==> config.mk <==
export PLATFORM = asap7
export DESIGN_NAME = uart_tx_engine
export DESIGN_NICKNAME = d
export VERILOG_FILES = /design/src/rtl/uart_pkg.sv /design/src/rtl/uart_baud_gen.sv /design/src/rtl/uart_tx_engine.sv
export SDC_FILE = /design/constraint.sdc
export NUM_CORES = 1
export LEC_CHECK = 0
export ABC_AREA = 1
export BUFFER_PORTS_ARGS = -buffer_cell BUFx4_ASAP7_75t_R
export CORE_MARGIN = 1
export CORE_UTILIZATION = 54
export CORNER = TC
export DETAILED_ROUTE_END_ITERATION = 16
export PLACE_DENSITY = 0.78
export SLEW_MARGIN = 20
export SYNTH_ARGS = -nofsm -noshare
export SYNTH_HDL_FRONTEND = slang
export SYNTH_SLANG_ARGS = --single-unit
==> constraint.sdc <==
# times in ps, capacitances in fF
create_clock -name clk -period 305 [get_ports clk]
set_clock_uncertainty 10 [all_clocks]
set_input_delay 30.5 -clock clk [delete_from_list [all_inputs] [get_ports clk]]
set_output_delay 30.5 -clock clk [all_outputs]
set_load 1 [all_outputs]
==> src/rtl/uart_pkg.sv <==
// Shared types and constants for the UART transmit path.
// The BREAK state exists only when UART_TX_BREAK_EN is defined.
package uart_pkg;

    typedef enum logic [2:0] {
        IDLE,
        FETCH,
        LOAD,
        START,
        DATA,
        PARITY,
        STOP
`ifdef UART_TX_BREAK_EN
        ,
        BREAK
`endif
    } tx_state_t;

    localparam logic [1:0] DBITS_5 = 2'd0;
    localparam logic [1:0] DBITS_6 = 2'd1;
    localparam logic [1:0] DBITS_7 = 2'd2;
    localparam logic [1:0] DBITS_8 = 2'd3;

    localparam logic UART_IDLE_LVL = 1'b1;

    // Index of the final data bit in a frame for a given word-length code.
    function automatic logic [2:0] last_data_idx(input logic [1:0] data_bits);
        logic [2:0] idx;
        idx = 3'd7;
        case (data_bits)
            DBITS_5: idx = 3'd4;
            DBITS_6: idx = 3'd5;
            DBITS_7: idx = 3'd6;
            DBITS_8: idx = 3'd7;
        endcase
        return idx;
    endfunction

endpackage

==> src/rtl/uart_baud_gen.sv <==
// Loadable bit-period down-counter; bit_end is high while the count sits at zero.
// Shared between the TX engine and the future RX engine.
module uart_baud_gen #(
    parameter int DIV_WIDTH = 16
) (
    input  logic                 clk,
    input  logic                 rst_n,
    input  logic                 load,
    input  logic [DIV_WIDTH-1:0] load_val,
    output logic                 bit_end
);

    logic [DIV_WIDTH-1:0] cnt_q, cnt_d;

    always_comb begin
        cnt_d = cnt_q;
        if (load) begin
            cnt_d = load_val;
        end else if (cnt_q != '0) begin
            cnt_d = cnt_q - {{(DIV_WIDTH-1){1'b0}}, 1'b1};
        end
    end

    always_ff @(posedge clk) begin
        if (!rst_n) begin
            cnt_q <= '0;
        end else begin
            cnt_q <= cnt_d;
        end
    end

    assign bit_end = (cnt_q == '0);

endmodule

==> src/rtl/uart_tx_engine.sv <==
// UART transmit engine: pops bytes from the TX FIFO registered read port and frames them onto txd.
// Defining UART_TX_BREAK_EN adds break_req and a line-break state.
module uart_tx_engine
    import uart_pkg::*;
#(
    parameter int DATA_WIDTH = 8,
    parameter int DIV_WIDTH  = 16
) (
    input  logic                  clk,
    input  logic                  rst_n,
    input  logic [DIV_WIDTH-1:0]  baud_div,
    input  logic [1:0]            data_bits,
    input  logic                  parity_en,
    input  logic                  parity_odd,
    input  logic                  stop2,
    input  logic                  cts_n,
    input  logic                  fifo_empty,
    output logic                  fifo_rd_en,
    input  logic [DATA_WIDTH-1:0] fifo_rd_data,
`ifdef UART_TX_BREAK_EN
    input  logic                  break_req,
`endif
    output logic                  txd,
    output logic                  tx_busy,
    output logic                  tx_done
);

    tx_state_t            state_q, state_d;
    logic [7:0]           shift_q, shift_d;
    logic [2:0]           bit_cnt_q, bit_cnt_d;
    logic                 stop_cnt_q, stop_cnt_d;
    logic                 par_q, par_d;
    logic [1:0]           data_bits_q, data_bits_d;
    logic                 par_en_q, par_en_d;
    logic                 par_odd_q, par_odd_d;
    logic                 stop2_q, stop2_d;
    logic [DIV_WIDTH-1:0] div_q, div_d;
    logic                 txd_q, txd_d;
    logic                 busy_q, busy_d;
    logic                 done_q, done_d;
    logic                 rd_en_q, rd_en_d;
    logic                 baud_load;
    logic [DIV_WIDTH-1:0] baud_val;
    logic                 bit_end;
    logic                 frame_go;
`ifdef UART_TX_BREAK_EN
    logic                 hold_q, hold_d;
`endif

    uart_baud_gen #(.DIV_WIDTH(DIV_WIDTH)) u_baud (
        .clk      (clk),
        .rst_n    (rst_n),
        .load     (baud_load),
        .load_val (baud_val),
        .bit_end  (bit_end)
    );

    assign frame_go = !fifo_empty && !cts_n;

    always_comb begin
        state_d     = state_q;
        shift_d     = shift_q;
        bit_cnt_d   = bit_cnt_q;
        stop_cnt_d  = stop_cnt_q;
        par_d       = par_q;
        data_bits_d = data_bits_q;
        par_en_d    = par_en_q;
        par_odd_d   = par_odd_q;
        stop2_d     = stop2_q;
        div_d       = div_q;
        txd_d       = txd_q;
        done_d      = 1'b0;
        baud_load   = 1'b0;
        baud_val    = div_q;
`ifdef UART_TX_BREAK_EN
        hold_d      = hold_q;
`endif

        case (state_q)
            IDLE: begin
                txd_d = UART_IDLE_LVL;
`ifdef UART_TX_BREAK_EN
                if (break_req) begin
                    state_d = BREAK;
                    txd_d   = 1'b0;
                    hold_d  = 1'b0;
                end else if (!(hold_q && !bit_end)) begin
                    hold_d = 1'b0;
                    if (frame_go) state_d = FETCH;
                end
`else
                if (frame_go) state_d = FETCH;
`endif
            end
            FETCH: begin
                state_d = LOAD;
            end
            LOAD: begin
                // rd_data is valid now, one cycle after the pop strobe.
                shift_d     = fifo_rd_data[7:0];
                data_bits_d = data_bits;
                par_en_d    = parity_en;
                par_odd_d   = parity_odd;
                stop2_d     = stop2;
                div_d       = baud_div;
                baud_load   = 1'b1;
                baud_val    = baud_div;
                txd_d       = 1'b0;
                state_d     = START;
            end
            START: begin
                if (bit_end) begin
                    baud_load = 1'b1;
                    txd_d     = shift_q[0];
                    par_d     = shift_q[0];
                    shift_d   = {1'b0, shift_q[7:1]};
                    bit_cnt_d = 3'd0;
                    state_d   = DATA;
                end
            end
            DATA: begin
                if (bit_end) begin
                    baud_load = 1'b1;
                    if (bit_cnt_q == last_data_idx(data_bits_q)) begin
                        stop_cnt_d = 1'b0;
                        if (par_en_q) begin
                            txd_d   = par_q ^ par_odd_q;
                            state_d = PARITY;
                        end else begin
                            txd_d   = UART_IDLE_LVL;
                            state_d = STOP;
                        end
                    end else begin
                        txd_d     = shift_q[0];
                        par_d     = par_q ^ shift_q[0];
                        shift_d   = {1'b0, shift_q[7:1]};
                        bit_cnt_d = bit_cnt_q + 3'd1;
                    end
                end
            end
            PARITY: begin
                if (bit_end) begin
                    baud_load  = 1'b1;
                    txd_d      = UART_IDLE_LVL;
                    stop_cnt_d = 1'b0;
                    state_d    = STOP;
                end
            end
            STOP: begin
                if (bit_end) begin
                    if (stop2_q && !stop_cnt_q) begin
                        stop_cnt_d = 1'b1;
                        baud_load  = 1'b1;
                    end else begin
                        done_d = 1'b1;
`ifdef UART_TX_BREAK_EN
                        if (break_req) begin
                            state_d = BREAK;
                            txd_d   = 1'b0;
                        end else if (frame_go) begin
                            state_d = FETCH;
                        end else begin
                            state_d = IDLE;
                        end
`else
                        state_d = frame_go ? FETCH : IDLE;
`endif
                    end
                end
            end
`ifdef UART_TX_BREAK_EN
            BREAK: begin
                txd_d = 1'b0;
                if (!break_req) begin
                    // Guarantee one idle-high bit period after the break.
                    txd_d     = UART_IDLE_LVL;
                    hold_d    = 1'b1;
                    baud_load = 1'b1;
                    baud_val  = baud_div;
                    state_d   = IDLE;
                end
            end
`endif
            default: begin
                txd_d   = UART_IDLE_LVL;
                state_d = IDLE;
            end
        endcase

        busy_d  = (state_d != IDLE);
        rd_en_d = (state_d == FETCH);
    end

    always_ff @(posedge clk) begin
        if (!rst_n) begin
            state_q     <= IDLE;
            shift_q     <= '0;
            bit_cnt_q   <= '0;
            stop_cnt_q  <= 1'b0;
            par_q       <= 1'b0;
            data_bits_q <= '0;
            par_en_q    <= 1'b0;
            par_odd_q   <= 1'b0;
            stop2_q     <= 1'b0;
            div_q       <= '0;
            txd_q       <= UART_IDLE_LVL;
            busy_q      <= 1'b0;
            done_q      <= 1'b0;
            rd_en_q     <= 1'b0;
`ifdef UART_TX_BREAK_EN
            hold_q      <= 1'b0;
`endif
        end else begin
            state_q     <= state_d;
            shift_q     <= shift_d;
            bit_cnt_q   <= bit_cnt_d;
            stop_cnt_q  <= stop_cnt_d;
            par_q       <= par_d;
            data_bits_q <= data_bits_d;
            par_en_q    <= par_en_d;
            par_odd_q   <= par_odd_d;
            stop2_q     <= stop2_d;
            div_q       <= div_d;
            txd_q       <= txd_d;
            busy_q      <= busy_d;
            done_q      <= done_d;
            rd_en_q     <= rd_en_d;
`ifdef UART_TX_BREAK_EN
            hold_q      <= hold_d;
`endif
        end
    end

    assign txd        = txd_q;
    assign tx_busy    = busy_q;
    assign tx_done    = done_q;
    assign fifo_rd_en = rd_en_q;

endmodule

==> asap7_excerpts/config.mk <==
# Some lines of asap7/config.mk
# A value set with ?= is a default, which the design's own settings replace.
export DONT_USE_CELLS          = *x1p*_ASAP7* *xp*_ASAP7*
export DONT_USE_CELLS          += SDF* ICG*
export PLACE_DENSITY ?= 0.60
export MIN_ROUTING_LAYER       ?= M2
export MIN_CLK_ROUTING_LAYER   ?= M4
export MAX_ROUTING_LAYER       ?= M7
==> asap7_excerpts/tech.lef <==
# Some lines of asap7/lef/asap7_tech_1x_201209.lef
LAYER M1
  TYPE ROUTING ;
  DIRECTION VERTICAL ;
  PITCH 0.036 ;
  WIDTH 0.018 ;
END M1
LAYER M2
  TYPE ROUTING ;
  DIRECTION HORIZONTAL ;
  WIDTH 0.018 ;
  PITCH 0.045 0.036 ;
END M2
LAYER M3
  TYPE ROUTING ;
  DIRECTION VERTICAL ;
  PITCH 0.036 ;
  WIDTH 0.018 ;
END M3
LAYER M4
  TYPE ROUTING ;
  DIRECTION HORIZONTAL ;
  PITCH 0.048 ;
  WIDTH 0.024 ;
END M4
LAYER M5
  TYPE ROUTING ;
  DIRECTION VERTICAL ;
  PITCH 0.048 ;
  WIDTH 0.024 ;
END M5
LAYER M6
  TYPE ROUTING ;
  DIRECTION HORIZONTAL ;
  PITCH 0.064 ;
  WIDTH 0.032 ;
END M6
LAYER M7
  TYPE ROUTING ;
  DIRECTION VERTICAL ;
  PITCH 0.064 ;
  WIDTH 0.032 ;
  TYPE ROUTING ;
  DIRECTION VERTICAL ;
END M7
# Some lines of asap7/lef/asap7sc7p5t_28_R_1x_220121a.lef
SITE asap7sc7p5t
  CLASS CORE ;
  SIZE 0.054 BY 0.270 ;
END asap7sc7p5t
==> asap7_excerpts/setRC.tcl <==
# Some lines of asap7/setRC.tcl
# kohm/um and fF/um, for estimates until the routed wires are extracted.
set_layer_rc -layer M2 -resistance 4.62311E-02 -capacitance 1.84542E-01
set_layer_rc -layer M3 -resistance 3.63251E-02 -capacitance 1.53955E-01
set_layer_rc -layer M4 -resistance 2.03083E-02 -capacitance 1.89434E-01
set_layer_rc -layer M5 -resistance 1.93005E-02 -capacitance 1.71593E-01
set_layer_rc -layer M6 -resistance 1.18619E-02 -capacitance 1.76146E-01
set_layer_rc -layer M7 -resistance 1.25311E-02 -capacitance 1.47030E-01
set_wire_rc -signal -resistance 3.23151E-02 -capacitance 1.73323E-01
set_wire_rc -clock -resistance 5.13971E-02 -capacitance 1.44549E-01
==> asap7_excerpts/cells.lib <==
/* Excerpt of the cell library that the flow read, with its values unchanged. Cells: for some kinds
   of gate, the type with the most instances after synthesis (run 1). It also covers part of the
   worst setup path after synthesis (run 1). Delay tables are given for some arcs of that path, cut
   to the rows and columns near its slews and loads. Further tables are examples, with their first
   few index points only. All files have the units and conditions of the first. Everything else is
   left out. */
/* asap7/lib/NLDM/asap7sc7p5t_AO_RVT_TT_nldm_211120.lib.gz */
library (asap7sc7p5t_AO_RVT_TT_nldm_211120) {
  delay_model : table_lookup;
  capacitive_load_unit (1,ff);
  leakage_power_unit : "1pW";
  time_unit : "1ps";
  voltage_unit : "1V";
  nom_temperature : 25;
  nom_voltage : 0.7;
  operating_conditions (PVT_0P7V_25C) {
    process : 1;
    temperature : 25;
    voltage : 0.7;
  }
  lu_table_template (delay_template_7x7_x1) {
    variable_1 : input_net_transition;
    variable_2 : total_output_net_capacitance;
  }
  cell (AO21x1_ASAP7_75t_R) {
    area : 0.08748;
    leakage_power () {
      value : 121.333;
    }
    pin (Y) {
      direction : output;
      function : "(A1 * A2) + (B)";
      max_capacitance : 46.08;
    }
    pin (A1) {
      direction : input;
      capacitance : 0.556025;
      rise_capacitance : 0.556025;
      fall_capacitance : 0.547479;
    }
    pin (A2) {
      direction : input;
      capacitance : 0.57002;
      rise_capacitance : 0.57002;
      fall_capacitance : 0.56961;
    }
    pin (B) {
      direction : input;
      capacitance : 0.570737;
      rise_capacitance : 0.56451;
      fall_capacitance : 0.570737;
    }
  }
  cell (AOI21x1_ASAP7_75t_R) {
    area : 0.11664;
    pin (Y) {
      direction : output;
      function : "(!A1 * !B) + (!A2 * !B)";
      max_capacitance : 23.04;
      timing () {
        related_pin : "A2";
        timing_sense : negative_unate;
        timing_type : combinational;
        cell_fall (delay_template_7x7_x1) {
          index_1 ("5, 10");
          index_2 ("2.88, 5.76");
          values ( \
            "14.0489, 22.2616", \
            "15.2868, 23.5011" \
          );
        }
      }
    }
    pin (A1) {
      direction : input;
      capacitance : 1.11252;
      rise_capacitance : 1.09883;
      fall_capacitance : 1.11252;
    }
    pin (A2) {
      direction : input;
      capacitance : 0.963289;
      rise_capacitance : 0.963289;
      fall_capacitance : 0.962465;
    }
    pin (B) {
      direction : input;
      capacitance : 1.13437;
      rise_capacitance : 1.13437;
      fall_capacitance : 1.1324;
    }
  }
}
/* asap7/lib/NLDM/asap7sc7p5t_INVBUF_RVT_TT_nldm_220122.lib.gz */
library (asap7sc7p5t_INVBUF_RVT_TT_nldm_211120) {
  lu_table_template (delay_template_7x7_x1) {
    variable_1 : input_net_transition;
    variable_2 : total_output_net_capacitance;
  }
  cell (BUFx12f_ASAP7_75t_R) {
    area : 0.26244;
    pin (Y) {
      direction : output;
      function : "A";
      max_capacitance : 368.64;
      timing () {
        related_pin : "A";
        timing_sense : positive_unate;
        timing_type : combinational;
        cell_rise (delay_template_7x7_x1) {
          index_1 ("10, 20, 40, 80");
          index_2 ("5.76, 11.52");
          values ( \
            "16.961, 19.547", \
            "20.194, 22.7676", \
            "25.062, 27.7024", \
            "31.7529, 34.5034" \
          );
        }
      }
    }
    pin (A) {
      direction : input;
      capacitance : 2.34288;
      rise_capacitance : 2.34288;
      fall_capacitance : 2.34141;
    }
  }
  cell (INVx1_ASAP7_75t_R) {
    area : 0.04374;
    leakage_power () {
      value : 51.1588;
    }
    pin (Y) {
      direction : output;
      function : "!A";
      max_capacitance : 46.08;
    }
    pin (A) {
      direction : input;
      capacitance : 0.619928;
      rise_capacitance : 0.619928;
      fall_capacitance : 0.619647;
    }
  }
  cell (INVx3_ASAP7_75t_R) {
    area : 0.0729;
    pin (Y) {
      direction : output;
      function : "!A";
      max_capacitance : 92.16;
      timing () {
        related_pin : "A";
        timing_sense : negative_unate;
        timing_type : combinational;
        cell_fall (delay_template_7x7_x1) {
          index_1 ("40, 80");
          index_2 ("1.44, 2.88");
          values ( \
            "10.9016, 14.5221", \
            "14.0775, 19.1248" \
          );
        }
      }
    }
    pin (A) {
      direction : input;
      capacitance : 1.76686;
      rise_capacitance : 1.76574;
      fall_capacitance : 1.76686;
    }
  }
}
/* asap7/lib/NLDM/asap7sc7p5t_SEQ_RVT_TT_nldm_220123.lib */
library (asap7sc7p5t_SEQ_RVT_TT_nldm_220123) {
  lu_table_template (delay_template_7x7) {
    variable_1 : input_net_transition;
    variable_2 : total_output_net_capacitance;
  }
  power_lut_template (passive_power_template_7x1) {
    variable_1 : input_transition_time;
  }
  cell (DFFHQNx1_ASAP7_75t_R) {
    area : 0.2916;
    leakage_power () {
      value : 229.737;
    }
    pin (QN) {
      direction : output;
      function : "IQN";
      max_capacitance : 46.08;
      timing () {
        related_pin : "CLK";
        timing_sense : non_unate;
        timing_type : rising_edge;
        cell_rise (delay_template_7x7) {
          index_1 ("5, 10");
          index_2 ("2.88, 5.76, 11.52");
          values ( \
            "59.6949, 73.0025, 96.6372", \
            "61.4278, 74.7336, 98.3684" \
          );
        }
      }
    }
    pin (CLK) {
      direction : input;
      capacitance : 0.474736;
      rise_capacitance : 0.474467;
      fall_capacitance : 0.474736;
      internal_power () {
        when : "(!D * !QN)";
        fall_power (passive_power_template_7x1) {
          index_1 ("5, 10, 20");
          values ( \
            "0.573837, 0.570405, 0.564506" \
          );
        }
      }
    }
    pin (D) {
      direction : input;
      capacitance : 0.558822;
      rise_capacitance : 0.558822;
      fall_capacitance : 0.555706;
    }
    ff (IQN,IQNN) {
      clocked_on : "CLK";
      next_state : "!D";
    }
  }
}
/* asap7/lib/NLDM/asap7sc7p5t_SIMPLE_RVT_TT_nldm_211120.lib.gz */
library (asap7sc7p5t_SIMPLE_RVT_TT_nldm_211120) {
  lu_table_template (delay_template_7x7_x1) {
    variable_1 : input_net_transition;
    variable_2 : total_output_net_capacitance;
  }
  cell (AND2x4_ASAP7_75t_R) {
    area : 0.1458;
    pin (Y) {
      direction : output;
      function : "(A * B)";
      max_capacitance : 184.32;
      timing () {
        related_pin : "A";
        timing_sense : positive_unate;
        timing_type : combinational;
        cell_rise (delay_template_7x7_x1) {
          index_1 ("10, 20, 40");
          index_2 ("2.88, 5.76, 11.52");
          values ( \
            "20.2724, 23.8726, 30.1487", \
            "22.5396, 26.1256, 32.4097", \
            "26.273, 29.9718, 36.3177" \
          );
        }
      }
    }
    pin (A) {
      direction : input;
      capacitance : 1.02282;
      rise_capacitance : 1.02282;
      fall_capacitance : 1.00014;
    }
    pin (B) {
      direction : input;
      capacitance : 0.986417;
      rise_capacitance : 0.98545;
      fall_capacitance : 0.986417;
    }
  }
  cell (NAND2x1_ASAP7_75t_R) {
    area : 0.08748;
    leakage_power () {
      value : 91.2355;
    }
    pin (Y) {
      direction : output;
      function : "(!A) + (!B)";
      max_capacitance : 46.08;
    }
    pin (A) {
      direction : input;
      capacitance : 0.990183;
      rise_capacitance : 0.990183;
      fall_capacitance : 0.953971;
    }
    pin (B) {
      direction : input;
      capacitance : 0.990331;
      rise_capacitance : 0.988843;
      fall_capacitance : 0.990331;
    }
  }
  cell (NOR2x1_ASAP7_75t_R) {
    area : 0.08748;
    leakage_power () {
      value : 82.0628;
    }
    pin (Y) {
      direction : output;
      function : "(!A * !B)";
      max_capacitance : 46.08;
    }
    pin (A) {
      direction : input;
      capacitance : 1.00136;
      rise_capacitance : 0.963743;
      fall_capacitance : 1.00136;
    }
    pin (B) {
      direction : input;
      capacitance : 1.01718;
      rise_capacitance : 1.01718;
      fall_capacitance : 1.01471;
    }
  }
  cell (NOR2x2_ASAP7_75t_R) {
    area : 0.1458;
    pin (Y) {
      direction : output;
      function : "(!A * !B)";
      max_capacitance : 92.16;
      timing () {
        related_pin : "A";
        timing_sense : negative_unate;
        timing_type : combinational;
        cell_fall (delay_template_7x7_x1) {
          index_1 ("40, 80");
          index_2 ("2.88, 5.76");
          values ( \
            "21.9103, 27.9938", \
            "29.2631, 37.7358" \
          );
        }
      }
    }
    pin (A) {
      direction : input;
      capacitance : 1.93079;
      rise_capacitance : 1.86264;
      fall_capacitance : 1.93079;
    }
    pin (B) {
      direction : input;
      capacitance : 2.05083;
      rise_capacitance : 2.05083;
      fall_capacitance : 2.04352;
    }
  }
}
# After elaboration in Yosys (flattened, before gate mapping)
# Cells that the tools add are included.
dict set report totals {
  regBits 57
  latchBits 0
  ram_bits 0
  rom_bits 0
  inputBits 33
  output_inout_bits 4
  elab_cells 103
  n_memories 0
}
dict set report op_classes {
  addsub 2
  mul 0
  n_div 0
  magnitude_cmp 0
  eq_ne 18
  n_shift 0
  mux 44
  bitwise_logic 3
  reduce_logical 21
}
# operator count
set ops {}
lappend ops {{$mux W16} 3}
lappend ops {{$mux W3} 12}
lappend ops {{$mux W8} 3}
lappend ops {{$pmux W8 S3} 1}
lappend ops {{$pmux W3 S7} 1}
lappend ops {{$mux W1} 17}
lappend ops {{$logic_not A16 Y1} 1}
lappend ops {{$reduce_bool A16 Y1} 1}
lappend ops {{$sub A16 B1 Y16 const B} 1}
lappend ops {{$ne A2 B2 Y1 const B} 7}
lappend ops {{$pmux W3 S4} 1}
lappend ops {{$reduce_and A4 Y1} 3}
lappend ops {{$eq A3 B3 Y1 const B} 3}
lappend ops {{$reduce_bool A3 Y1} 3}
lappend ops {{$eq A3 B1 Y1 const B} 2}
lappend ops {{$eq A3 B2 Y1 const B} 2}
lappend ops {{$pmux W1 S3} 2}
lappend ops {{$pmux W3 S2} 1}
lappend ops {{$reduce_and A6 Y1} 1}
lappend ops {{$pmux W1 S5} 1}
lappend ops {{$eq A2 B2 Y1 const B} 2}
lappend ops {{$reduce_bool A2 Y1} 2}
lappend ops {{$add A3 B1 Y3 const B} 1}
lappend ops {{$eq A3 B3 Y1} 1}
lappend ops {{12 further kinds} 16}

# Longest topological paths before layout
# Gate-level depths: netlist (run 1).
dict set report depth {
  ltp_word 9
  ltp_mapped 10
  depth_no_buf 10
}

# Hierarchy
# From an unflattened synthesis (run 1), not the netlist that was laid out.
dict set report unflattened {
  hier_cells 415
  area_unflattened_um2 51.292
}
# mod instances cells_per_inst area_each_um2 seq_area_each_um2
set by_module_without_submodules {}
lappend by_module_without_submodules {uart_tx_engine 1 271 33.709 11.956}
lappend by_module_without_submodules {uart_baud_gen 1 144 17.583 4.666}

# Worst setup path after synthesis (run 1)
# No wires, ideal clock.
dict set report synth_timing {
  path_kind {reg-to-reg}
  start {register state_q[0]}
  end {register u_baud.cnt_q[0]}
  setup_ps 14.2
  arrival_time_ps 288.5
  required_ps 280.8
  setup_slack_ps -7.8
  path_stages_with_launch 11
  path_buffers 1
  synth_period_minus_slack_ps 312.8
  path_cell_list {DFFHQNx1 > NOR2x2 > NAND2x2 > INVx3 > NOR2x2 > AND2x4 > AOI21x1 > NOR2x2 > BUFx12f > AO21x1 > AND2x4}
}
dict set report synth_via {
  elab_chain_len 4
  word_cells_on_any_way 10
  cone_classes {eq/ne (5); mux (3); reduce/logical (2)}
}
# element line
set synth_rtl {}
lappend synth_rtl {{start, declared} uart_tx_engine.sv:28} ;# tx_state_t state_q, state_d;
lappend synth_rtl {{start signal, assigned} uart_tx_engine.sv:214} ;# state_q <= state_d;
lappend synth_rtl {{$eq A3 B3 Y1 / $eq A3 B2 Y1 (equally long branches)} uart_tx_engine.sv:79} ;# case (state_q)
lappend synth_rtl {{$reduce_or A3 Y1 (no source line)} --}
lappend synth_rtl {{$pmux W1 S3} uart_tx_engine.sv:79}
lappend synth_rtl {{$mux W16 / $reduce_bool A2 Y1 (equally long branches)} --}
lappend synth_rtl {{end signal, assigned} uart_baud_gen.sv:28} ;# cnt_q <= cnt_d;
lappend synth_rtl {{end, declared} uart_baud_gen.sv:13} ;# logic [DIV_WIDTH-1:0] cnt_q, cnt_d;
# Parallel ways exist; a longest one is shown, timed or not.
# A chain may end at the register's enable or synchronous reset.

# Final worst setup path (run 1)
dict set report layout_timing {
  start {register state_q[0]}
  end {register u_baud.cnt_q[8]}
}
# Same word-level chain as after synthesis.

# Use of the excerpt's cells after synthesis (run 1)
# cell count area_um2
set synth_cells_by_type {}
lappend synth_cells_by_type {DFFHQNx1 57 16.621}
lappend synth_cells_by_type {NOR2x1 43 3.762}
lappend synth_cells_by_type {NAND2x1 39 3.412}
lappend synth_cells_by_type {AO21x1 37 3.237}
lappend synth_cells_by_type {INVx1 31 1.356}
lappend synth_cells_by_type {AOI21x1 25 2.916}
lappend synth_cells_by_type {NOR2x2 9 1.312}
lappend synth_cells_by_type {AND2x4 3 0.437}
lappend synth_cells_by_type {INVx3 2 0.146}
lappend synth_cells_by_type {BUFx12f 1 0.262}
lappend synth_cells_by_type {{other types (23)} 144 16.023}
lappend synth_cells_by_type {{all cells} 391 49.485}

# Worst setup path after synthesis (run 1), arc by arc
# No wires, ideal clock.
dict set report synth_launch {
  path_kind {reg-to-reg}
  launch_clk_at_ps 0.0
}
# cell pins edge_in_out input_transition_ps load_fF arc_delay_ps t_out_ps
set synth_path_arcs {}
lappend synth_path_arcs {DFFHQNx1 {CLK to QN} {rise to rise} 0.0 6.90 75.9 75.9}
lappend synth_path_arcs {NOR2x2 {A to Y} {rise to fall} 70.2 3.68 29.6 105.6}
lappend synth_path_arcs {NAND2x2 {B to Y} {fall to rise} 31.0 5.53 26.3 131.9}
lappend synth_path_arcs {INVx3 {A to Y} {rise to fall} 41.6 1.93 12.3 144.2}
lappend synth_path_arcs {NOR2x2 {A to Y} {fall to rise} 13.4 7.98 24.9 169.0}
lappend synth_path_arcs {AND2x4 {A to Y} {rise to rise} 39.5 0.96 23.7 192.7}
lappend synth_path_arcs {AOI21x1 {A2 to Y} {rise to fall} 8.3 3.00 15.2 207.9}
lappend synth_path_arcs {NOR2x2 {B to Y} {fall to rise} 27.4 3.54 19.2 227.1}
lappend synth_path_arcs {BUFx12f {A to Y} {rise to rise} 25.3 9.60 23.2 250.3}
lappend synth_path_arcs {AO21x1 {A1 to Y} {rise to rise} 12.8 0.99 19.7 270.0}
lappend synth_path_arcs {AND2x4 {B to Y} {rise to rise} 13.8 0.56 18.5 288.5}
dict set report synth_capture {
  arrival_time_ps 288.5
  required_ps 280.8
  setup_slack_ps -7.8
}

==> results.md, run 1 <==
* Status: complete, but fails checks
* Violated checks: setup timing
* Routed length on M3 at 453 um
* Final estimated routing congestion in global placement at about 0.54
* Pwr per Cell Area at between 15000 and 20000 nW/um^2
* Number of global-route vias before repair at about 3400
* WL M2 at 366 um
* Fraction of layout instances using a drive strength above 1 at 46.5%
* Ys Warns at 1
* First-pass DRT Iterations at 4
* Final-layout fill cell count at around 430
* Rows at 35
* # DRC at 0
* Remaining number of nets flagged by the antenna check after routing at 0
* Top-level port count at 37
* Clock period minus worst slack at 305 ps
* Footprint of the flip-flops and latches at ~17 sq um
* Count of antenna diodes in the layout at 0
* WP data required at ~340 ps
* Main area contributors after synthesis: DFFHQNx1_ASAP7_75t_R 34%, NOR2x1_ASAP7_75t_R 7.6%, NAND2x1_ASAP7_75t_R 6.9%
* Chip Height at ~12 um
* Skew-Pair Late Insertion Delay at 63 ps
* Crit path arrival time at between 300 and 400 ps
* Hold_ws at between 3 and 4 ps
* Worst vdd rail ir drop at 0.00517 V
* Via density per instance at a little over 6
* Number of max-slew violations in the final report at 0
* Initial DRC count at 62
* Area inside the core boundary at ~90 sq um
* Post-synth top area share at roughly a third
* Startpoint-to-endpoint class of the critical path: flip-flop to flip-flop
* Die outline area at between 100 and 150 sq um
* Top-count cell post-synth: DFFHQNx1_ASAP7_75t_R
* Type of the most critical hold path: primary input to flip-flop
* Crit path capture type: flip-flop
* Max-Slew Margin vs Limit at about four fifths
* CTS Buf Count at 9
* Footprint of the multi-input gates at 29.3 sq um
* Top layer used by detailed routing: M5
* Global-route wire length before repair at around 1.5 mm
* Net count of the finished layout at 540
* Largest net degree at the start of global routing at 28
* Worst Setup Start Kind: flip-flop
* Finish-stage setup viols at 1
* Overflow left after global routing at 0
* Timing-limited maximum frequency at 3280 MHz
* Largest driver fanout on the critical path at 8
* Maximum count of clock buffers along a single path at 2
* GRT Resource Usage Total at under 10%
* Worst setup timing slack at the placement stage at around 1.6 ps
* TritonCTS clock tree: built
* Cell taking the most area after synthesis: DFFHQNx1_ASAP7_75t_R
* Lkg Pwr at approximately 0.065 uW
* Setup slack after layout at -0.264 ps
* Number of endpoints with negative hold slack in the final report at 0
* Clock transition time at the flip-flop clock pins of the worst setup and hold paths at 35 ps
* Post-detailed-placement half-perimeter wirelength at 663 um
* Total wire length at around 920 um
* Total of buffers placed on input and output ports at 36
* Unrepaired setup endpoints after global routing: yes
* M4 routed wirelength at 77 um
* Maximum Capacitance Violations at 0
* Root buf cell: BUFx2_ASAP7_75t_R
* Synth Instances at ~400
* Pin slew with the least headroom to its limit at roughly 70 ps
* # H-tree levels at 3
* Mapped cell area at about 49 sq um
* Number of distinct library cells after synthesis at 33
* Pwr Total at 1100 uW
* Predominant post-synthesis flop cell: DFFHQNx1_ASAP7_75t_R
* X dimension of the die at ~12 um
* Layout overhead on the synthesized area at 27.7%
* Syn_nets at 424
* Sinks on Clock Net at 57
* Leading cell types by count after synthesis: 57 x DFFHQNx1_ASAP7_75t_R, 43 x NOR2x1_ASAP7_75t_R, 39 x NAND2x1_ASAP7_75t_R
* Post-route clock period utilization at 100%
* Register bit total from synthesis at between 50 and 60
* Fraction of registers with async set or reset after synthesis at 0%
* Initial Utilization at 55.1%
* Post-Synthesis Mean Instance Area at approximately 0.13 sq um
* Wire length per cell at around 1.6 um
* Portion of the post-synthesis area used by sequential elements at about a third
* Via count at approximately 3600
==> cell type report <==
class | instances | share of cell area [%]
Multi-Input combinational cell | 277 | 46.3
Clock buffer | 13 | 2.35
Sequential cell | 57 | 26.4
Inverter | 37 | 2.75
Tap cell | 70 | 3.23
Clock inverter | 3 | 0.346
Timing Repair Buffer | 125 | 18.6
==> power by group <==
group	internal (uW)	switching, uW	leakage (uW)
sequential	301	35.5	0.0128
clock	88.5	86.8	0.00207
combinational	294	293	0.0497
total	683	415	0.0646
==> cells in the final DEF, fill, tap and decap left out, drive strengths merged, types with 10 or more instances in the layout <==
cell and instances:
BUF 138, DFFHQN 57, NOR2 52, NAND2 48
INV 40, AO21 37, OA21 26, AOI21 25
AND2 24, OAI21 16, AND3 10
==> through the flow <==
| step | TNS, ps | area, sq um | util, % | cells |
|---|---|---|---|---|
| after CTS | 0 | 60.2 | 67.0 | 550 |
| after global routing | -50.6 | 63.2 | 70.4 | 582 |
| final | -0.264 | 63.2 | 70.4 | 582 |
| after floorplan | 0 | 49.5 | - | 391 |
| after detailed placement | 0 | 57.3 | 63.8 | 520 |
| after global placement | 0 | 57.3 | 63.8 | 520 |
==> state kept, by name (all words and copies together), names as in the netlist <==
| register | count |
|---|---|
| txd | 1 |
| par_q | 1 |
| fifo_rd_en | 1 |
| state_q | 3 |
| stop2_q | 1 |
| tx_done | 1 |
| u_baud.cnt_q | 16 |
| par_odd_q | 1 |
| shift_q | 8 |
| bit_cnt_q | 3 |
| data_bits_q | 2 |
| tx_busy | 1 |
| stop_cnt_q | 1 |
| div_q | 16 |
| par_en_q | 1 |
==> worst paths after layout <==
check,startpoint,to,slack (ps),cells after the start
hold / removal,rst_n,u_baud.cnt_q[5],3,3
setup / recovery,state_q[0],u_baud.cnt_q[8],-0.3,9
hold reg to reg,div_q[11],div_q[11],54,2
setup reg to reg,state_q[0],u_baud.cnt_q[8],-0.3,9
==> cells by family (layout without fill, tap and decap cells) <==
family / after synthesis / count (layout) / share of synthesized area, %
buf+inv: 57 / 178 / 7.45
xor+xnor: 9 / 9 / 2.92
simple gates: 154 / 154 / 31.6
flops: 57 / 57 / 33.6
compound gates: 114 / 114 / 24.4
==> layer usage <==
| metal | GRT usage, % | vias up |
|---|---|---|
| M1 | - | 1507 |
| M2 | 19.3 | 1901 |
| M3 | 16.5 | 179 |
| M4 | 2.35 | 22 |
| M5 | 2.49 | 0 |
| M6 | 0 | 0 |
| M7 | 0 | - |
==> critical path: stages (launching register included) <==
cell and delay, ps:
DFFHQNx2_ASAP7_75t_R 85, BUFx6f_ASAP7_75t_R 28, AND3x4_ASAP7_75t_R 28, NAND2x1_ASAP7_75t_R 17
AND2x4_ASAP7_75t_R 22, AOI21x1_ASAP7_75t_R 15, NOR2x2_ASAP7_75t_R 21, BUFx12f_ASAP7_75t_R 23
AO21x1_ASAP7_75t_R 20, AND2x4_ASAP7_75t_R 19
==> repair_timing <==
item | in CTS | in global routing
hold buffers | 14 | 11
pin swaps | 3 | 12
setup buffers | 0 | 20
setup endpoints to repair | 4 | 18
cloned | 0 | 1
endpoints found under the hold margin | 14 | 12
resized for setup | 3 | 5
Note: power is estimated with default switching activity, not from simulation.
==> run 2, diff against run 1 <==
CORE_ASPECT_RATIO = 1.25   (was not set)
MAX_ROUTING_LAYER = M5   (was not set)
==> results.md, run 2 (synthesis results as in run 1) <==
* Status: finished, final reports clean
* Pwr per Cell Area at between 15000 and 20000 nW/um^2
* Post-detailed-placement half-perimeter wirelength at between 600 and 700 um
* Fraction of layout instances using a drive strength above 1 at 45.6%
* Count of antenna diodes in the layout at 0
* Number of max-slew violations in the final report at 0
* Hold_ws at approximately 6.3 ps
* Largest driver fanout on the critical path at 5
* Clock period minus worst slack at roughly 300 ps
* Final estimated routing congestion in global placement at between 0.6 and 0.7
* Die outline area at around 130 sq um
* GRT Resource Usage Total at between 10% and 20%
* Area inside the core boundary at about 90 sq um
* Top-level port count at 37
* Via count at 3494
* Root buf cell: BUFx2_ASAP7_75t_R
* Cell repeated most along the worst path: BUFx3_ASAP7_75t_R
* Post-route clock period utilization at 98.2%
* Via density per instance at ~6.0
* Finish-stage setup viols at 0
* Layout overhead on the synthesized area at 25.9%
* Crit path capture type: flip-flop
* Worst vdd rail ir drop at about 0.0057 V
* WP data required at 345 ps
* Remaining number of nets flagged by the antenna check after routing at 0
* Final Non-Filler Cells at between 500 and 600
* X dimension of the die at between 10 and 15 um
* Rows at 39
* Sinks on Clock Net at 57
* Initial DRC count at 68
* Critical path, cell by cell: BUFx3, INVx1, AND3x1, BUFx3, OAI21x1, NAND2x2, AND2x2, OA21x2
* Maximum Capacitance Violations at 0
* Unrepaired setup endpoints after global routing: yes
* Total wire length at approximately 890 um
* Number of global-route vias before repair at ~3400
* Startpoint-to-endpoint class of the critical path: flip-flop to flip-flop
* First-pass DRT Iterations at 4
* Skew-Pair Late Insertion Delay at around 65 ps
* # DRC at 0
* Max-Slew Margin vs Limit at 74.9%
* Timing-limited maximum frequency at around 3300 MHz
* # H-tree levels at 3
* Global-route wire length before repair at between 1 and 1.5 mm
* Number of buffers and inverters on the critical path at 3
* Chip Height at about 13 um
* Net count of the finished layout at roughly 530
* Overflow left after global routing at 0
* CTS Buf Count at 9
* Largest net degree at the start of global routing at 38
* Top flop regs: div_q: 16 flops, u_baud.cnt_q: 16 flops, shift_q: 8 flops
* Leading cell type in the layout, fill and taps excluded: DFFHQNx1_ASAP7_75t_R
* Total of buffers placed on input and output ports at 36
* CP peak stage delay at roughly 78 ps
* Critical path's top delay family: simple AND/OR/NAND/NOR gates
* Crit path arrival time at 339 ps
* Clock transition time at the flip-flop clock pins of the worst setup and hold paths at just under 30 ps
* Wire length per cell at between 1.5 and 2 um
* Top library cells by usage in the layout, fill and taps aside: 54 x DFFHQNx1_ASAP7_75t_R, 42 x NOR2x1_ASAP7_75t_R, 39 x NAND2x1_ASAP7_75t_R
* TritonCTS clock tree: built
* Setup total negative slack at 0 ps
* CP max-delay cell: DFFHQNx2_ASAP7_75t_R
* Pin slew with the least headroom to its limit at around 80 ps
* Maximum count of clock buffers along a single path at 2
* Post-placement cell count at between 500 and 600
* Lkg Pwr at roughly 0.062 uW
* Number of endpoints with negative hold slack in the final report at 0
* Initial Utilization at between 50% and 60%
* Worst Setup Start Kind: flip-flop
* Type of the most critical hold path: primary input to flip-flop
==> run 2: layer usage <==
| metal | up-vias | routed length, um | GRT usage, % |
|---|---|---|---|
| M3 | 128 | 478 | 18.6 |
| M6 | 0 | 0 | - |
| M7 | - | 0 | - |
| M4 | 36 | 54 | 2.88 |
| M2 | 1846 | 321 | 16.9 |
| M1 | 1484 | - | - |
| M5 | 0 | 32 | 3.26 |
==> run 2: through the flow <==
stage               util (%)  power, uW  worst slack (ps)  area (sq um)
finish                  69.3       1080              5.57          62.3
global route            69.3       1120             -4.66          62.3
CTS                     68.3       1070              1.65          61.3
detailed placement      63.8        875             -5.54          57.3
global placement        63.8        867             -1.31          57.3
floorplan                  -        782           0.00699          49.5
==> run 2: final cells by class <==
class	count	area, sq um
Sequential cell	57	16.7
Multi-Input combinational cell	278	29.4
Fill cell	453	27.5
Timing Repair Buffer	112	10.3
Clock buffer	14	1.74
Inverter	37	1.76
Tap cell	78	2.27
Clock inverter	2	0.146
==> run 2: final timing paths <==
path | start | endpoint | slack, ps | cells past startpoint
worst max-delay path | state_q[0] | u_baud.cnt_q[7] | 6 | 8
worst min-delay path | baud_div[6] | div_q[6] | 6 | 3
worst max register to register | state_q[0] | u_baud.cnt_q[7] | 6 | 8
worst min register to register | div_q[11] | div_q[11] | 54 | 2
==> run 2: worst register-to-register path, stage by stage, from the launching register on <==
cell                  delay, ps
DFFHQNx2_ASAP7_75t_R         78
BUFx3_ASAP7_75t_R            30
INVx1_ASAP7_75t_R            11
AND3x1_ASAP7_75t_R           32
BUFx3_ASAP7_75t_R            25
OAI21x1_ASAP7_75t_R          23
NAND2x2_ASAP7_75t_R          32
AND2x2_ASAP7_75t_R           27
OA21x2_ASAP7_75t_R           20
==> run 2: power by group <==
part | internal [uW] | total [uW] | switching (uW)
combinational | 268 | 551 | 283
clock | 103 | 189 | 85.4
sequential | 301 | 336 | 35.8
==> run 2: timing repair <==
action                                 4_1_cts  5_1_grt
endpoints found under the hold margin       21        4
hold buffers                                25        4
pin swaps                                    0        9
setup endpoints to repair                    6       21
gates cloned                                 0        1
resized for setup                            0        7
setup buffers                                3        4
==> run 3, diff against run 2 <==
CORE_UTILIZATION = 53   (was 54)
PLACE_DENSITY = 0.74   (was 0.78)
clock period = 350 ps   (was 305 ps; I/O delays follow)
==> results.md, run 3 (synthesis results as in run 1) <==
* Status: finished, final reports clean
* Area inside the core boundary at ~90 sq um
* M3 capacity usage during global routing at a little under a fifth
* Global-route wire length before repair at roughly 1.4 mm
* Layout overhead on the synthesized area at 17.8%
* Total wire length at between 800 and 900 um
* Finish-stage setup viols at 0
* Type of the most critical hold path: primary input to flip-flop
* Number of cells on the worst reg-to-reg path at 9
* Post-placement cell count at 500
* Skew-Pair Late Insertion Delay at roughly 65 ps
* Initial DRC count at 40
* Rows at 39
* Clock period minus worst slack at 336 ps
* WP data required at just under 400 ps
* Post-route clock period utilization at 96.1%
* Overflow left after global routing at 0
* Number of global-route vias before repair at around 3300
* Final Non-Filler Cells at about 540
* Leading cell type in the layout, fill and taps excluded: DFFHQNx1_ASAP7_75t_R
* # DRC at 0
* Startpoint-to-endpoint class of the critical path: flip-flop to flip-flop
* Cell area reported after detailed placement at 55.0 sq um
* Footprint of the flip-flops and latches at 16.6 sq um
* Maximum count of clock buffers along a single path at 2
* Number of max-slew violations in the final report at 0
* Crit path arrival time at roughly 380 ps
* Number of buffers and inverters on the critical path at 3
* Top-level port count at 37
* CTS Buf Count at 9
* Final non-filler cell area at slightly below 60 sq um
* Sinks on Clock Net at 57
* Via count at approximately 3300
* Final estimated routing congestion in global placement at approximately 0.65
* Clock transition time at the flip-flop clock pins of the worst setup and hold paths at ~29 ps
* # H-tree levels at 3
* Start of the worst register-to-register path: state_q[0]
* Number of cells on the critical path at 9
* Largest net degree at the start of global routing at 22
* Count of antenna diodes in the layout at 0
* Fraction of layout instances using a drive strength above 1 at 39.6%
* Top library cells by usage in the layout, fill and taps aside: 57 x DFFHQNx1_ASAP7_75t_R, 43 x NOR2x1_ASAP7_75t_R, 39 x NAND2x1_ASAP7_75t_R
* Chip Height at ~13 um
* GRT busiest layer: M3
* Worst vdd rail ir drop at 0.00452 V
* CP max-delay cell: DFFHQNx1_ASAP7_75t_R
* CP peak stage delay at just under 90 ps
* Post-CTS Setup Bufs at 0
* Post-detailed-placement half-perimeter wirelength at 640 um
* Via density per instance at between 6 and 7
* Capture point of the critical path: bit_cnt_q[0]
* Crit path capture type: flip-flop
* Launch point of the worst path: state_q[0]
* Root buf cell: BUFx2_ASAP7_75t_R
* Critical path's top delay family: simple AND/OR/NAND/NOR gates
* Setup total negative slack at 0 ps
* Footprint of the multi-input gates at 29.2 sq um
* Die outline area at 136 sq um
* Worst Setup Start Kind: flip-flop
* Wire length per cell at ~1.6 um
* End of the worst register-to-register path: bit_cnt_q[0]
* Timing-limited maximum frequency at 2970 MHz
* First-pass DRT Iterations at 3
* TritonCTS clock tree: built
* Number of endpoints with negative hold slack in the final report at 0
* Maximum Capacitance Violations at 0
* Final-layout fill cell count at between 400 and 500
* Pwr per Cell Area at about 15000 nW/um^2
* GR M2 Demand/Resource at between 15 and 20%
* Max-Slew Margin vs Limit at between 70% and 80%
* Top flop regs: div_q: 16 flops, u_baud.cnt_q: 16 flops, shift_q: 8 flops
* GRT Resource Usage Total at 10.7%
* Remaining number of nets flagged by the antenna check after routing at 0
* Unrepaired setup endpoints after global routing: no
* Lkg Pwr at 0.0542 uW
* GRT M4 Usage at under 10%
* Setup slack, reg-to-reg at 14 ps
* Net count of the finished layout at approximately 500
* X dimension of the die at roughly 11 um
* Largest driver fanout on the critical path at 14
* Pin slew with the least headroom to its limit at ~94 ps
* Total of buffers placed on input and output ports at 36
* Critical path, cell by cell: NOR2x2, NAND2x2, INVx3, NOR2x2, BUFx3, NOR2x1, INVx1, OA21x2, OA21x2
* Initial Utilization at 54.7%
## run 3: cell count changes in the layout (fill, tap and decap cells not counted), moves of 2 or more
cell | before | now
BUFx2_ASAP7_75t_R | 38 | 32
BUFx3_ASAP7_75t_R | 38 | 12
BUFx4f_ASAP7_75t_R | 5 | 1
BUFx6f_ASAP7_75t_R | 6 | 3
DFFHQNx1_ASAP7_75t_R | 54 | 57
DFFHQNx2_ASAP7_75t_R | 3 | 0
INVx1_ASAP7_75t_R | 29 | 31
INVx2_ASAP7_75t_R | 6 | 4
## run 3: how the worst min path moves through the flow
stage                 start  slack, ps              to  depth (start not counted)
4_1_cts          parity_odd          1       par_odd_q                          3
3_5_place_dp      div_q[11]         56       div_q[11]                          2
3_3_place_gp      div_q[11]         55       div_q[11]                          2
5_1_grt        data_bits[1]        0.9  data_bits_q[1]                          3
6_report       data_bits[1]          7  data_bits_q[1]                          3
2_1_floorplan  data_bits[0]         36  data_bits_q[0]                          1
## run 3: layout make-up
class / instances / area share (%)
timing repair buffer: 73 / 11.6
clock inverter: 3 / 0.375
tap: 78 / 3.90
inverter: 37 / 2.98
sequential: 57 / 28.5
multi-input combinational: 277 / 50.1
clock buffer: 13 / 2.55
## run 3: per-layer routing
| metal | up-vias | routed length [um] |
|---|---|---|
| M7 | - | 0 |
| M6 | 0 | 0 |
| M5 | 0 | 33 |
| M4 | 36 | 36 |
| M3 | 96 | 465 |
| M2 | 1722 | 309 |
| M1 | 1403 | - |
## run 3: what timing repair did
action	4_1_cts	5_1_grt
hold endpoints to repair	13	9
endpoints found under the setup margin	0	0
resized for setup	0	0
hold buffers	13	9
## run 3: power breakdown
group          internal, uW  leakage [uW]  switching (uW)  total, uW
clock network          77.1       0.00207            75.7        153
logic                   195        0.0394             225        420
registers               262        0.0127            40.1        302
## run 3: worst min-delay path, stage by stage
cell and delay [ps]:
BUFx2_ASAP7_75t_R 15, BUFx4_ASAP7_75t_R 24, OA21x2_ASAP7_75t_R 23
## run 3: stage by stage
step                      utilization (%)  total power [uW]  setup WS, ps  hold WS (ps)
final                                64.5               875          13.8          6.59
after global routing                 64.5               906          2.42         0.864
after CTS                            63.7               875          13.1          1.38
after detailed placement             60.8               727          12.3          55.7
after global placement               60.8               723          17.7          55.5
after floorplan                         -               682          37.2          35.8
